### src/rtl/vp_ctrl_pkg.sv
// Shared vector-pipeline control definitions: default sizes, FSM state type and
// the register-address type also used by the decode stage.
package vp_ctrl_pkg;

  localparam int unsigned VP_NREG      = 16;
  localparam int unsigned VP_MAX_BEATS = 8;
  localparam int unsigned VP_AW        = $clog2(VP_NREG);
  localparam int unsigned VP_BW        = $clog2(VP_MAX_BEATS);

  typedef logic [VP_AW-1:0] vreg_addr_t;

  typedef enum logic [0:0] {
    IDLE = 1'b0,
    EXEC = 1'b1
  } state_t;

endpackage

### src/rtl/vreg_scoreboard.sv
// Pending-write scoreboard for the vector register file. The pend output already
// has this cycle's write-back removed so a hazard can resolve in the same cycle.
module vreg_scoreboard
  import vp_ctrl_pkg::*;
#(
  parameter int unsigned NREG = VP_NREG,
  localparam int unsigned AW  = $clog2(NREG)
) (
  input  logic            clk,
  input  logic            rst,
  input  logic            set_en,
  input  logic [AW-1:0]   set_addr,
  input  logic            clr_en,
  input  logic [AW-1:0]   clr_addr,
  output logic [NREG-1:0] pend
);

  logic [NREG-1:0] sb;
  logic [NREG-1:0] set_mask;
  logic [NREG-1:0] clr_mask;

  always_comb begin
    set_mask = '0;
    clr_mask = '0;
    if (set_en) set_mask[set_addr] = 1'b1;
    if (clr_en) clr_mask[clr_addr] = 1'b1;
  end

  assign pend = sb & ~clr_mask;

  // Set is applied after the clear, so a same-cycle set of the same register wins.
  always_ff @(posedge clk) begin
    if (rst) sb <= '0;
    else     sb <= pend | set_mask;
  end

endmodule

### src/rtl/id_exe_ctrl.sv
// ID/EXE issue controller: gates loading of ID/EXE on EXE occupancy and register
// hazards, then sequences the multi-beat instruction through EXE.
module id_exe_ctrl
  import vp_ctrl_pkg::*;
#(
  parameter int unsigned NREG      = VP_NREG,
  parameter int unsigned MAX_BEATS = VP_MAX_BEATS,
  localparam int unsigned AW       = $clog2(NREG),
  localparam int unsigned BW       = $clog2(MAX_BEATS)
) (
  input  logic          clk,
  input  logic          rst,
  input  logic          id_valid,
  input  logic [AW-1:0] id_src1,
  input  logic [AW-1:0] id_src2,
  input  logic          id_use1,
  input  logic          id_use2,
  input  logic [AW-1:0] id_dest,
  input  logic          id_wr,
  input  logic [BW:0]   id_beats,
  input  logic          flush,
  input  logic          wb_valid,
  input  logic [AW-1:0] wb_dest,
  output logic          id_exe_load,
  output logic          id_exe_bubble,
  output logic          if_id_stall,
  output logic          exe_valid,
  output logic [BW-1:0] exe_beat,
  output logic          exe_first,
  output logic          exe_last
);

  state_t          state;
  logic [BW-1:0]   beat_cnt;
  logic [BW:0]     beats_q;
  logic [BW:0]     beats_eff;
  logic [NREG-1:0] pend;
  logic            exec;
  logic            last;
  logic            hazard;
  logic            exe_free;
  logic            accept;

  vreg_scoreboard #(.NREG(NREG)) u_sb (
    .clk      (clk),
    .rst      (rst),
    .set_en   (accept & id_wr),
    .set_addr (id_dest),
    .clr_en   (wb_valid),
    .clr_addr (wb_dest),
    .pend     (pend)
  );

  assign exec      = (state == EXEC);
  assign last      = exec && ({1'b0, beat_cnt} == beats_q - (BW+1)'(1));
  assign hazard    = (id_use1 & pend[id_src1]) | (id_use2 & pend[id_src2]) |
                     (id_wr & pend[id_dest]);
  assign exe_free  = ~exec | last;
  assign accept    = id_valid & ~flush & ~hazard & exe_free & ~rst;
  assign beats_eff = (id_beats == '0) ? (BW+1)'(1) : id_beats;

  // Reset is synchronous, so state may still read EXEC during the rst cycle;
  // the EXE-facing outputs are masked to present an empty stage immediately.
  assign id_exe_load   = accept;
  assign id_exe_bubble = rst | (~accept & exe_free);
  assign if_id_stall   = id_valid & ~flush & ~accept & ~rst;
  assign exe_valid     = exec & ~rst;
  assign exe_beat      = rst ? '0 : beat_cnt;
  assign exe_first     = exec & ~rst & (beat_cnt == '0);
  assign exe_last      = last & ~rst;

  always_ff @(posedge clk) begin
    if (rst) begin
      state    <= IDLE;
      beat_cnt <= '0;
      beats_q  <= '0;
    end else if (accept) begin
      state    <= EXEC;
      beat_cnt <= '0;
      beats_q  <= beats_eff;
    end else if (exec) begin
      if (last) state <= IDLE;
      else      beat_cnt <= beat_cnt + BW'(1);
    end
  end

endmodule

### config.mk
export PLATFORM = ihp-sg13g2
export DESIGN_NAME = id_exe_ctrl
export DESIGN_NICKNAME = d
export VERILOG_FILES = /design/src/rtl/vp_ctrl_pkg.sv /design/src/rtl/vreg_scoreboard.sv /design/src/rtl/id_exe_ctrl.sv
export SDC_FILE = /design/constraint.sdc
export NUM_CORES = 1
export LEC_CHECK = 0
export BUFFER_PORTS_ARGS = -buffer_cell sg13g2_buf_2
export CORE_MARGIN = 18
export CORE_UTILIZATION = 35
export CTS_CLUSTER_DIAMETER = 80
export DETAILED_ROUTE_END_ITERATION = 6
export PLACE_DENSITY_LB_ADDON = 0.25
export SLEW_MARGIN = 20
export SYNTH_ARGS = -nofsm -noshare
export SYNTH_HDL_FRONTEND = slang
export SYNTH_SLANG_ARGS = --single-unit
### constraint.sdc
create_clock -name clk -period 1.5 [get_ports clk]
set_input_delay 0.225 -clock clk [delete_from_list [all_inputs] [get_ports clk]]
set_output_delay 0.225 -clock clk [all_outputs]
set_load 0.05 [all_outputs]
Word level (Yosys, flattened, before mapping)
Cells that the tools add are included.

Register bits after elaboration: 24. Input port bits: 28. Output and inout port bits: 9. Word-level logic and storage cells: 64.

Add/sub/neg operators: 2. Magnitude comparators: 6. Eq/ne operators: 1. Mux-type cells: 17. Bitwise operators: 27. Reduce and logical (&&, ||, !) cells: 7.

Operators with widths (count): 16-bit 2-to-1 mux (2); 4-bit by 5-bit less-than comparator with 1-bit output, second input constant (4); 16-bit AND (1); 16-bit inverter (1); 16-bit OR (1); 1-bit AND (14); 1-bit binary-select mux with 4-bit select (3); 1-bit demux with 4-bit select (2); 4-bit by 1-bit >= comparator with 1-bit output, second input constant (2); 1-bit 2-to-1 mux (8); 1-bit inverter (6); 3-bit by 4-bit equality test with 1-bit output (1); 4-bit zero test (1); 4-bit 2-to-1 mux (1); 1-bit OR (4); 4-bit by 1-bit subtractor with 4-bit output, second input constant (1); 3-bit by 1-bit adder with 3-bit output, second input constant (1); 1-bit logical AND (3); 3-bit zero test (1); 3-bit 2-to-1 mux (1); 2-bit AND reduction (1); 2-bit OR reduction (1).

Depth between registers and ports, before layout
Gate-level depths: netlist of the first run.

Depth in word-level cells: 19. Mapped depth: 10.

Modules after synthesis
A second synthesis of the first run with hierarchy kept.

Cells, all modules: 213. Area total of the unflattened synthesis: 3322.1 sq um.

Modules (own cells, without submodules): id_exe_ctrl (times used 1, cells each 104, area each 1725.5 sq um, sequential area each 391.9 sq um); vreg_scoreboard (times used 1, cells each 109, area each 1596.7 sq um, sequential area each 783.8 sq um).

Least setup slack after synthesis of the first run
No wires, ideal clock.

Path kind: input port to output port. Start: input wb_dest[1]. End: output if_id_stall. Arrival time: 1635 ps. Required time: 1275 ps. Setup slack: -360 ps. Cell stages on the path: 10. Buffers on the path: 2. Cell sequence: buf_8 > nand3b_1 > o21ai_1 > a221oi_1 > and4_1 > nor4_2 > nand4_1 > buf_4 > inv_2 > nor3_1.

Longest elaborated chain between the ends: 19. Elaborated cells between the ends (all ways): 26. Those cells by class: order compare: 2; mux: 9; bitwise: 14; reduce/logical: 1.

RTL lines: start, declared (line id_exe_ctrl.sv:23) `input logic [AW-1:0] wb_dest,`; 4-bit by 5-bit less-than comparator with 1-bit output (not written as such) / 4-bit by 1-bit >= comparator with 1-bit output (equally long branches) (line vreg_scoreboard.sv:26) `if (clr_en) clr_mask[clr_addr] = 1'b1;`; 1-bit logical AND (not written as such) (line vreg_scoreboard.sv:26); 1-bit 2-to-1 mux (not written as such) (line vreg_scoreboard.sv:26); 1-bit demux with 4-bit select (*) (line vreg_scoreboard.sv:26); 16-bit 2-to-1 mux (*) (line vreg_scoreboard.sv:26); 16-bit inverter (*) (line vreg_scoreboard.sv:29) `assign pend = sb & ~clr_mask;`; 16-bit AND (*) (line vreg_scoreboard.sv:29); 1-bit binary-select mux with 4-bit select (line id_exe_ctrl.sv:56) `assign hazard = (id_use1 & pend[id_src1]) | (id_use2 & pend[id_src2]) |`; 1-bit 2-to-1 mux (not written as such) (line id_exe_ctrl.sv:56); 1-bit AND (line id_exe_ctrl.sv:56); 1-bit OR (line id_exe_ctrl.sv:56); 1-bit OR (*) (line id_exe_ctrl.sv:56); 1-bit inverter (*) (line id_exe_ctrl.sv:59) `assign accept = id_valid & ~flush & ~hazard & exe_free & ~rst;`; 1-bit AND (*) (3 in series) (line id_exe_ctrl.sv:59); net id_exe_load (line id_exe_ctrl.sv:24) `output logic id_exe_load,`; 1-bit inverter (*) (line id_exe_ctrl.sv:66) `assign if_id_stall = id_valid & ~flush & ~accept & ~rst;`; 1-bit AND (*) (2 in series) (line id_exe_ctrl.sv:66); end, declared (line id_exe_ctrl.sv:26) `output logic if_id_stall,`.

Mark *: on every way through the listed nets, which the timed path passes. The rest lies on a longest branch. The select of a mux whose other input is x is not followed.

Worst setup path in the final report of the first run
Start: input wb_dest[0]. End: output id_exe_bubble.

Longest elaborated chain between the ends: 19. Elaborated cells between the ends (all ways): 26. Those cells by class: order compare: 2; mux: 9; bitwise: 14; reduce/logical: 1.

RTL lines: 4-bit by 5-bit less-than comparator with 1-bit output (not written as such) / 4-bit by 1-bit >= comparator with 1-bit output (equally long branches) (line vreg_scoreboard.sv:26); 1-bit logical AND (not written as such) (line vreg_scoreboard.sv:26); 1-bit 2-to-1 mux (not written as such) (line vreg_scoreboard.sv:26); 1-bit demux with 4-bit select (*) (line vreg_scoreboard.sv:26); 16-bit 2-to-1 mux (*) (line vreg_scoreboard.sv:26); 16-bit inverter (*) (line vreg_scoreboard.sv:29); 16-bit AND (*) (line vreg_scoreboard.sv:29); 1-bit binary-select mux with 4-bit select (line id_exe_ctrl.sv:56); 1-bit 2-to-1 mux (not written as such) (line id_exe_ctrl.sv:56); 1-bit AND (line id_exe_ctrl.sv:56); 1-bit OR (line id_exe_ctrl.sv:56); 1-bit OR (*) (line id_exe_ctrl.sv:56); 1-bit inverter (*) (line id_exe_ctrl.sv:59); 1-bit AND (*) (3 in series) (line id_exe_ctrl.sv:59); 1-bit inverter (*) (line id_exe_ctrl.sv:65) `assign id_exe_bubble = rst | (~accept & exe_free);`; 1-bit AND (*) (line id_exe_ctrl.sv:65); 1-bit OR (*) (line id_exe_ctrl.sv:65); end, declared (line id_exe_ctrl.sv:25) `output logic id_exe_bubble,`.

Every way passes the cells marked *; elsewhere a longest branch is shown, timed or not. The select of a mux whose other input is x is not followed.

==> run summary, run 1 <==
Count of buffering cells on the critical path with inverters included: 5. Remaining antenna violation count: 0. Of all cell types, the one taking the most synthesized area is dfrbpq_1. Hold is met by 0.230 ns.

The floorplan has 26 rows. For this block, the routed nets add up to 9440 µm of wire. For this run the aggregate overflow at the end of global routing stands at 0.

In this run the critical register-to-register path is launched from beats_q[1]. In this run the power density over the cells is 274 nW/µm². Setup repair after global routing could not meet its margin everywhere. The largest net degree at the start of global routing is 9. Clock latency on the worst-skew pair: 0.19 ns. After clock tree synthesis, the clock-pin slew on the worst setup and hold paths is 0.05 ns.

The tools report the initial core utilization as 36.9%. After technology mapping, the gate count stands at 281. The run finished, with violations left. In this run, CTS created clock tree buffers numbering 5. The largest clock skew in the final design is 0.00810 ns. Before CTS, the worst setup slack after placement is -0.393 ns. The worst setup slack after layout came out at -0.322 ns. After detailed routing, the average wire length per cell comes to 21.8 µm.

After detailed placement, the design holds a cell count of 410. Of all nets on the critical path, the largest fanout is 6. By startpoint and endpoint, the worst setup path is classified as input port to primary output.

Detailed placement finished with a half-perimeter wire length of 7530 µm. The analysis attributes to cell leakage a power of 326 nW. The path class of the tightest hold or removal check is input port to flop. The initial antenna violation count is 0, and the worst hold path depth is 2. The hold buffer count at CTS came out at 0. The library cells used most frequently in the layout, excluding fill and tap cells, are 79 x buf_1, 38 x buf_2, 33 x o21ai_1. The tool flagged a number of max-cap violations equal to 0. The sequential share of the synthesized area came out at 31.7%.

The clock passes through at most 2 buffers. For the pin with the worst max-slew slack, the measured transition is 0.312 ns. The tools report the synthesis warning total as 1. The count of H-tree levels built during CTS was 2; the total clock sinks was 24. Top flip-flop cell by instance count after synthesis: dfrbpq_1.

At the end of routability-driven placement, the weighted congestion stood at 0.517. The upper clock frequency limit is 549 MHz. The run gives 2425 as the number of vias after detailed routing. After filler insertion, the fill cell instance count of the layout stands at 624. The kind of cell with the highest combined delay along the critical path is compound AO/OA/AOI/OAI gates. In this run the vertical extent of the chip is 139 µm. The proportion of layout cells with a drive suffix above 1 came out at 15.5%. The first global-routing pass estimated 14600 µm of wire. The top cell type by area accounts for 31.7% of the synthesized area. After synthesis the netlist holds a flip-flop and latch count of 24. Yosys attributes the largest share of cell area to dfrbpq_1 32%, o21ai_1 8.1%, mux2_1 6.4%. STA classifies the critical path endpoint as a primary output. The tools report the register-to-register path setup slack as -0.12 ns.

The total core area is 10000 µm², and the max-fanout violation count is 0. The aggregate negative setup slack was -4.74 ns; the chip width was 139 µm. The worst hold path terminates at beats_q[3]. Die footprint: 19300 µm². The post-layout total power was 1.43 mW. The netlist uses 30 different library cells. The tools report the clock root buffer as buf_4. The mapped netlist covers 3710 µm².

The tools report the data required time at the worst endpoint as 1.27 ns. The checks that failed: setup timing. The tools report the count of antenna diodes in the layout as 0.

The worst setup path is launched from an input port. IR analysis of the VDD net gives a maximum drop of 3.55 mV. Global routing consumed, over all layers together, 6.65% of the routing resources. In the routed design, unresolved DRC markers number 0.

The slowest stage of the critical path belongs to the cell nand3b_1. The signal on the critical path passes through buf_16 -> nand3b_1 -> buf_1 -> o21ai_1 -> mux2_1 -> a221oi_1 -> a22oi_1 -> nand4_1 -> buf_4 -> inv_8 -> o21ai_1 -> buf_4. The count of final hold-check violations is 0, and the setup violation total in the final timing report is 24. The worst path needs 1.82 ns of the cycle, external delays included. For the number of top-level pins, the log shows 37.

Leaving out fill and tap cells, the most frequent cell in the layout is buf_1. Port buffering added 36 buffers. Worst slew margin relative to its limit: 87.6%. The worst hold path begins at id_beats[3]. The tools report the worst flop-to-flop path endpoint as u_sb.sb[9]. The final-report max-slew violation count was 0; the average vias per placed instance was 5.61. The finished layout holds 432 standard cells, fillers aside. The ratio of final minimum period to clock period is 121%. The number of DRC markers after the initial detailed-route iteration came out at 164. The total number of nets in the final design is 462, and the via count of the first global-routing pass is 2403. The maximum single-stage delay on the critical path was 0.18 ns; the average size of a mapped cell was 13.2 µm². For the first-pass iteration count of the detailed router, the log shows 4. The tap cell count was 0; the synthesis-to-layout area growth was 40.5%. TritonCTS built the clock tree.

For the worst flop-to-flop path, the logic depth is 12. At the worst endpoint, the arrival time is 1.60 ns.
==> kinds of logic after synthesis <==
group                     synth area share [%]
muxes                                     6.36
xor gates and xnor gates                  1.96
buffers and inverters                     6.26
DFF                                       31.7
other                                    0.196
and+or+nand+nor                           36.5
AOI/OAI and AO/OA                         17.0
==> cells in the mapped netlist (13+ instances only) <==
master	number
nand2_1	24
mux2_1	13
nor2_1	18
a22oi_1	13
nand3_1	13
nor2b_1	25
o21ai_1	33
nand2b_1	26
dfrbpq_1	24
==> power breakdown <==
| group | switching (mW) | internal, mW | total (mW) |
|---|---|---|---|
| registers | 0.00545 | 0.876 | 0.881 |
| clock network | 0.140 | 0.123 | 0.263 |
| logic | 0.137 | 0.144 | 0.281 |
==> final cells by class <==
| class | count | area, µm² | share of cell area [%] |
|---|---|---|---|
| multi-input cells | 231 | 2310 | 44.3 |
| repair buffers | 137 | 1410 | 27.1 |
| clock buffers | 5 | 72.6 | 1.39 |
| flip-flops and latches | 24 | 1180 | 22.6 |
| inverters | 11 | 72.6 | 1.39 |
| tie cells | 24 | 174 | 3.34 |
==> flip-flops by register name (all words and copies together), names as in the netlist <==
signal	flops
exec	1
beat_cnt	3
u_sb.sb	16
beats_q	4
==> repair_timing <==
item,4_1_cts,5_1_grt
gates resized for setup,23,3
pin swaps,17,17
setup buffers,11,7
endpoints found under the setup margin,27,27
==> routing by layer <==
layer | global-route usage, % | part of all wire [%] | routed length (µm)
Metal3 | 10.0 | 43 | 4010
Metal5 | 0 | 0.24 | 23
Metal4 | 0.145 | 6.0 | 564
Metal2 | 17.3 | 51 | 4840
==> per-stage QoR <==
step	instance area (µm²)	util (%)
after floorplan	3920	-
after global placement	4760	47.3
after detailed placement	4760	47.3
after CTS	5140	51.2
after global routing	5210	51.9
final	5210	51.9
==> how the worst max path moves through the flow <==
| stage | from | endpoint | slack, ns | cells after the start |
|---|---|---|---|---|
| 6_report | wb_dest[0] | id_exe_bubble | -0.32 | 12 |
| 3_3_place_gp | wb_dest[2] | id_exe_bubble | -0.39 | 12 |
| 3_5_place_dp | wb_dest[3] | id_exe_bubble | -0.39 | 11 |
| 2_1_floorplan | wb_dest[1] | id_exe_bubble | -0.19 | 10 |
| 4_1_cts | wb_dest[0] | id_exe_bubble | -0.29 | 11 |
| 5_1_grt | wb_dest[0] | id_exe_bubble | -0.45 | 13 |
(Power assumes the default switching activity.)
==> inputs of run 2 (changes only) <==
--- a/config.mk
+++ b/config.mk
@@ -6,6 +6,7 @@
 export NUM_CORES = 1
 export LEC_CHECK = 0
 export BUFFER_PORTS_ARGS = -buffer_cell sg13g2_buf_2
+export CAP_MARGIN = 20
 export CORE_MARGIN = 18
 export CORE_UTILIZATION = 35
 export CTS_CLUSTER_DIAMETER = 80
==> constraint.sdc (replaced) <==
create_clock -name clk -period 1.5 [get_ports clk]
set_input_delay 0.3 -clock clk [delete_from_list [all_inputs] [get_ports clk]]
set_output_delay 0.3 -clock clk [all_outputs]
set_load 0.05 [all_outputs]
==> run summary, run 2 (synthesized netlist as in run 1, its figures left out) <==
The ratio of final minimum period to clock period works out to 135%. The flow ran to the end, but the final reports show violations. The power density over cell area was 270 nW/µm²; the flip-flop count of the largest register, all copies and words added was 16. The library cell used most frequently in the layout, excluding fill and tap cells, is buf_1. In this run the vertical extent of the chip is 139 µm. In this run the core area contains 26 standard-cell rows. The port buffer count is 36, and the final-report max-slew violation count is 0. In the final layout, the registers with the most flip-flops are u_sb.sb: 16 flops, beats_q: 4 flops, beat_cnt: 3 flops. STA classifies the critical path startpoint as an input port.

The number of vias after detailed routing was 2514; the die footprint was 19300 µm². Hold repair after CTS inserted 0 buffers. Cells fill 52.7% of the core in the end.

The logs give 37 for the number of top-level pins and 0 for the max-fanout violation count. The final layout contains routed wiring with a total length of 9440 µm. The path class of the tightest hold or removal check is input port to flop.

The routed wirelength normalized by instance count was 21.4 µm; the count of antenna diodes in the layout was 0. Clock tree synthesis selected as its root buffer the cell buf_4. The library cells used most frequently in the layout, excluding fill and tap cells, are 82 x buf_1, 45 x buf_2, 33 x o21ai_1. The average vias per placed instance works out to 5.69. The data required time at the worst endpoint is 1.20 ns, and the filler cell count is 613.

Once layout is complete, the cells apart from fillers number 442. The run gives 10000 µm² as the total core area. Clock tree synthesis found a total of 24 sinks.

The aggregate negative setup slack is -6.40 ns, and the total overflow reported by the global router is 0. In this run the horizontal extent of the chip is 139 µm. For the total placed cells including tap cells, the log shows 424. The kind of end point of the critical path was a primary output. For this run, the total global-route usage over all layers was measured as 6.76%. TritonCTS built the clock tree.

Across the VDD grid, the largest voltage drop is 6.97 mV. The via count of the first global-routing pass is 2476. On the final layout, the worst hold slack is 0.315 ns. The final weighted congestion in routability-driven placement is 0.506. The critical path in this run is classified as input port to primary output. The post-layout total power is 1.43 mW. The run gives 0.242% as the Metal4 usage. The synthesis-to-layout area growth works out to 42.9%.

At the pin with the least slew margin, the transition time is 0.362 ns. For the initial core utilization, the log shows 36.9%. Entering global routing, the biggest net connects 9 pins.

The largest fanout of any net on the critical path was 4; the setup violation total in the final timing report was 27. Max-cap violations in this run came to 0. For the finished layout, the period the worst path requires is 2.02 ns.

The worst setup slack after layout is -0.522 ns. The run gives 0 as the tap cell count. In this run the tightest slew margin relative to its limit is 85.6%. Metal3 capacity usage during global routing: 9.88%. The signal on the critical path passes through buf_16 -> nand3b_1 -> buf_1 -> o21ai_1 -> buf_2 -> mux2_1 -> a221oi_1 -> a22oi_1 -> nand4_1 -> buf_4 -> inv_8 -> o21ai_1 -> buf_4.

The checks that failed: setup timing. The clock latency on the worst-skew pair was 0.20 ns. More flip-flops sit in one register than any other, and that register is u_sb.sb. The final layout contains 472 nets. In this run the deepest clock path goes through 2 buffers.

The first global-routing pass estimated 15000 µm of wire. Remaining antenna violation count: 0. After the first detailed-routing iteration, the DRC count stood at 165. The proportion of layout cells with a drive suffix above 1 came out at 17.2%. The count of final hold-check violations is 0, and the Metal2 usage in global routing is 18.0%. For this run, design rule violations remaining after detail routing come to 0.

The number of clock buffers added by TritonCTS is 5. The data arrival at the endpoint of the critical path is 1.72 ns. Total leakage power: 325 nW.

Setup repair after global routing could not meet its margin everywhere. The first-pass iteration count of the detailed router is 4, and the post-DP HPWL is 7710 µm. The logs give 2 for the count of H-tree levels built during CTS and 495 MHz for the upper clock frequency limit. On the critical path, the stage with the largest delay is an instance of nand4_1. The layer flagged by global routing as most heavily used is Metal2.

On the final layout, the worst clock skew is 0.00664 ns. For this run, the slowest stage of the critical path takes 0.18 ns. The critical path contains buffers and inverters numbering 6 combined. The clock transition time at the flip-flop clock pins of the worst setup and hold paths works out to 0.04 ns. The cell family contributing the most delay on the critical path is buffers and inverters. Initial antenna violation count: 0.
## run 2: cell count changes in the layout (fill, tap and decap cells not counted), sizes merged
cell,delta
buf,+10
## run 2: worst register-to-register path, stage by stage, from the launching register on
cell,delay [ns]
dfrbpq_1,0.20
xor2_1,0.11
nor3_1,0.09
a21o_1,0.11
a21oi_1,0.10
nor4_2,0.16
nand4_1,0.17
buf_4,0.13
buf_1,0.07
buf_2,0.09
buf_8,0.09
mux2_1,0.13
## run 2: final timing paths
check              start  depth (start not counted)             to  slack, ns
min          id_beats[3]                          2     beats_q[3]       0.32
max           wb_dest[0]                         13  id_exe_bubble      -0.52
min reg2reg   u_sb.sb[0]                          2     u_sb.sb[0]       0.33
max reg2reg   beats_q[2]                         11     beats_q[1]      -0.07
## run 2: per-stage QoR
step / cell area [µm²] / setup slack (ns)
floorplan: 3930 / -0.339
global placement: 4860 / -0.606
detailed placement: 4860 / -0.559
CTS: 5210 / -0.445
global route: 5300 / -0.624
finish: 5300 / -0.522
## run 2: area by class of cell
type / count / area [µm²] / share of cell area [%]
timing repair buffer: 147 / 1480 / 28.0
sequential: 24 / 1180 / 22.2
tie: 24 / 174 / 3.29
multi-input combinational: 231 / 2320 / 43.8
clock buffer: 5 / 72.6 / 1.37
inverter: 11 / 72.6 / 1.37
## run 2: what timing repair did
item	in CTS	in global routing
pin swaps	16	3
endpoints found under the setup margin	27	27
setup buffers	9	5
resized for setup	22	11
## run 2: where the power goes
group	switching, mW	total [mW]	internal, mW
clock network	0.135	0.258	0.123
registers	0.00484	0.881	0.876
logic	0.141	0.291	0.150
total	0.281	1.43	1.15
## run 2: routing by layer
layer,vias to the layer above,routed length [µm],part of all wire [%]
Metal5,-,0,0
Metal4,2,502,5.3
Metal3,103,4020,43
Metal2,1109,4920,52
Metal1,1300,-,-
==> inputs of run 3 (changes only) <==
--- a/config.mk
+++ b/config.mk
@@ -7,7 +7,6 @@
 export LEC_CHECK = 0
 export BUFFER_PORTS_ARGS = -buffer_cell sg13g2_buf_2
 export CAP_MARGIN = 20
-export CORE_MARGIN = 18
 export CORE_UTILIZATION = 35
 export CTS_CLUSTER_DIAMETER = 80
 export DETAILED_ROUTE_END_ITERATION = 6
==> run summary, run 3 (synthesized netlist as in run 1, its figures left out) <==
Number of DRC markers after the initial detailed-route iteration: 89. The largest fanout of any net on the critical path works out to 4. Counting tap cells, the placed design contains a total of 421 instances. For the number of maximum-capacitance constraint violations, the log shows 0. In the routed design, unresolved DRC markers number 0. In this run the cell area measured after placement is 4880 µm². For the number of vias after detailed routing, the log shows 2444. The run finished, with violations left. The worst pin sits at a relative slew slack of 86.7%. The largest register by flop count was u_sb.sb.

TritonCTS built the clock tree. The maximum single-stage delay on the critical path works out to 0.18 ns. The synthesis-to-layout area growth is 43.2%, and the max-fanout violation count is 0. The die covers 19000 µm². The total CTS buffers came out at 5.

Data arrives at the worst endpoint at 1.72 ns. The kind of critical path was input port to primary output. STA classifies the critical path endpoint as a primary output. The port buffer count works out to 36. The first-pass iteration count of the detailed router is 4.

The transition time at the pin with the least slew margin is 0.334 ns, and the area taken by multi-input logic gates is 2330 µm². The run gives 2 as the maximum clock insertion buffer count. In this run the most critical hold path is launched from id_beats[3].

The number of antenna diodes in the final layout is 0. In the layout the commonest cells are 78 x buf_1, 42 x buf_2, 33 x o21ai_1. The power density over cell area is 270 nW/µm². The flow inserted 0 tap cells. The average vias per placed instance was 5.58. The maximum vdd ir drop was 2.94 mV. Summed over all failing endpoints, the final setup total negative slack is -6.21 ns.

The library cell used most frequently in the layout, excluding fill and tap cells, is buf_1. The clock tree synthesis step divided the H-tree into 2 levels. Entering global routing, the biggest net connects 9 pins. The clock arrives with 0.00701 ns of skew. For this design the top-level I/O count stands at 37.

In this run the standard cell core region covers 10000 µm². The worst register-to-register path begins at beats_q[3]. In this run the static leakage power is 317 nW. Number of placement rows: 26. The worst setup slack after layout is -0.525 ns. The tools report the total overflow reported by the global router as 0.

Global routing used 6.76% of the available tracks. The tools report the final-report max-slew violation count as 0. In the finished design, the share of the clock period the worst path needs comes to 135%. The die is 138 µm tall. The count of final hold-check violations was 0; the clock period minus worst slack was 2.02 ns. The tools report the hold buffer count at CTS as 0. Setup violations remaining at the end of the flow were counted as 27.

Summing all flip-flop and latch instances after layout gives 1180 µm². Excluding fillers, the count of instances in the completed layout stands at 438. In this run the horizontal extent of the chip is 138 µm. The largest registers in the layout are u_sb.sb: 16 flops, beats_q: 4 flops, beat_cnt: 3 flops. Once the floorplan was initialized, standard cells occupied 36.9% of the core.

The later pin in the worst-skew pair is clocked with a latency of 0.19 ns. The checks that failed: setup timing. The total clock sinks was 24. The worst hold path class is input port to flop.

The design draws 1.44 mW. In this run the worst setup path begins at wb_dest[0]. The routed wirelength normalized by instance count was 21.3 µm.

Setup repair after global routing could not meet its margin everywhere. The via count of the first global-routing pass came out at 2458. The master of the slowest instance on the critical path is nand4_1.

The flip-flop count of the largest register, all copies and words added was 16. The run gives 0 as the initial antenna violation count. The final weighted congestion in routability-driven placement came out at 0.502. With fillers left out, the area of the finished cells amounts to 5310 µm². The logs give 1.20 ns for the data required time at the worst endpoint and 14900 µm for the global-route wire length before repair. The run gives 468 as the total number of nets in the final design.

Wires add up to 9310 µm. The proportion of layout cells with a drive suffix above 1 came out at 17.8%. The post-DP HPWL was 7760 µm; the clock transition time at the flip-flop clock pins of the worst setup and hold paths was 0.05 ns. The run gives 0 as the remaining antenna violation count. Hold timing on the final database bottoms out at a slack of 0.307 ns.

The tree is rooted in a buf_4. Walking the worst path, the cells encountered are buf_16 -> nand3b_1 -> buf_1 -> o21ai_1 -> buf_2 -> buf_1 -> a22oi_1 -> and4_1 -> nor4_2 -> nand4_1 -> buf_4 -> inv_8 -> o21ai_1 -> buf_4. The startpoint type of the worst setup path was an input port. The upper clock frequency limit is 494 MHz.

Fill cells in the final layout number 636.
run 3: cell count changes in the layout (fill, tap and decap cells not counted):
cell and delta:
buf_2 -3, nor2_1 -1, nand2_1 -1, buf_1 -4, nand2_2 +1, nor2_2 +1, a21oi_2 -1, a21oi_1 +1
buf_8 +2, nor2b_2 +1, buf_4 +1, nor2b_1 -1
run 3: metrics by stage:
| stage | utilization (%) | setup slack, ns |
|---|---|---|
| 2_1_floorplan | - | -0.339 |
| 3_3_place_gp | 48.5 | -0.619 |
| 3_5_place_dp | 48.5 | -0.548 |
| 4_1_cts | 51.6 | -0.470 |
| 5_1_grt | 52.9 | -0.596 |
| 6_report | 52.9 | -0.525 |
run 3: layer usage:
metal | track usage, % | vias to the layer above | routed length [µm]
Metal2 | 16.8 | 1100 | 4840
Metal3 | 10.7 | 48 | 4160
Metal1 | - | 1294 | -
Metal4 | 0.316 | 2 | 297
Metal5 | 0 | - | 17
run 3: cell type report:
cell class	count	area share (%)
tie cells	24	3.28
multi-input cells	231	43.8
repair buffers	143	28.0
flip-flops and latches	24	22.1
clock buffers	5	1.37
inverters	11	1.37
run 3: worst paths after layout:
path	endpoint	slack, ns	cells past startpoint
worst min register to register	exec	0.33	2
worst min-delay path	beats_q[3]	0.31	2
worst max-delay path	id_exe_bubble	-0.52	14
worst max register to register	beats_q[0]	-0.09	11
run 3: repair_timing:
item / 4_1_cts / 5_1_grt
cloned: 0 / 0
gates resized for setup: 16 / 15
setup endpoints to repair: 27 / 28
setup buffers: 8 / 5
pin swaps: 12 / 17
run 3: worst max-delay path, delay by kind of cell:
kind            cells  cell delay, ns
simple gates        4            0.57
compound gates      3            0.20
buf+inv             7            0.65
run 3: power breakdown:
group          switching [mW]  internal (mW)
Clock                   0.141          0.123
Combinational           0.140          0.151
Sequential            0.00553          0.876
Total                   0.286           1.15
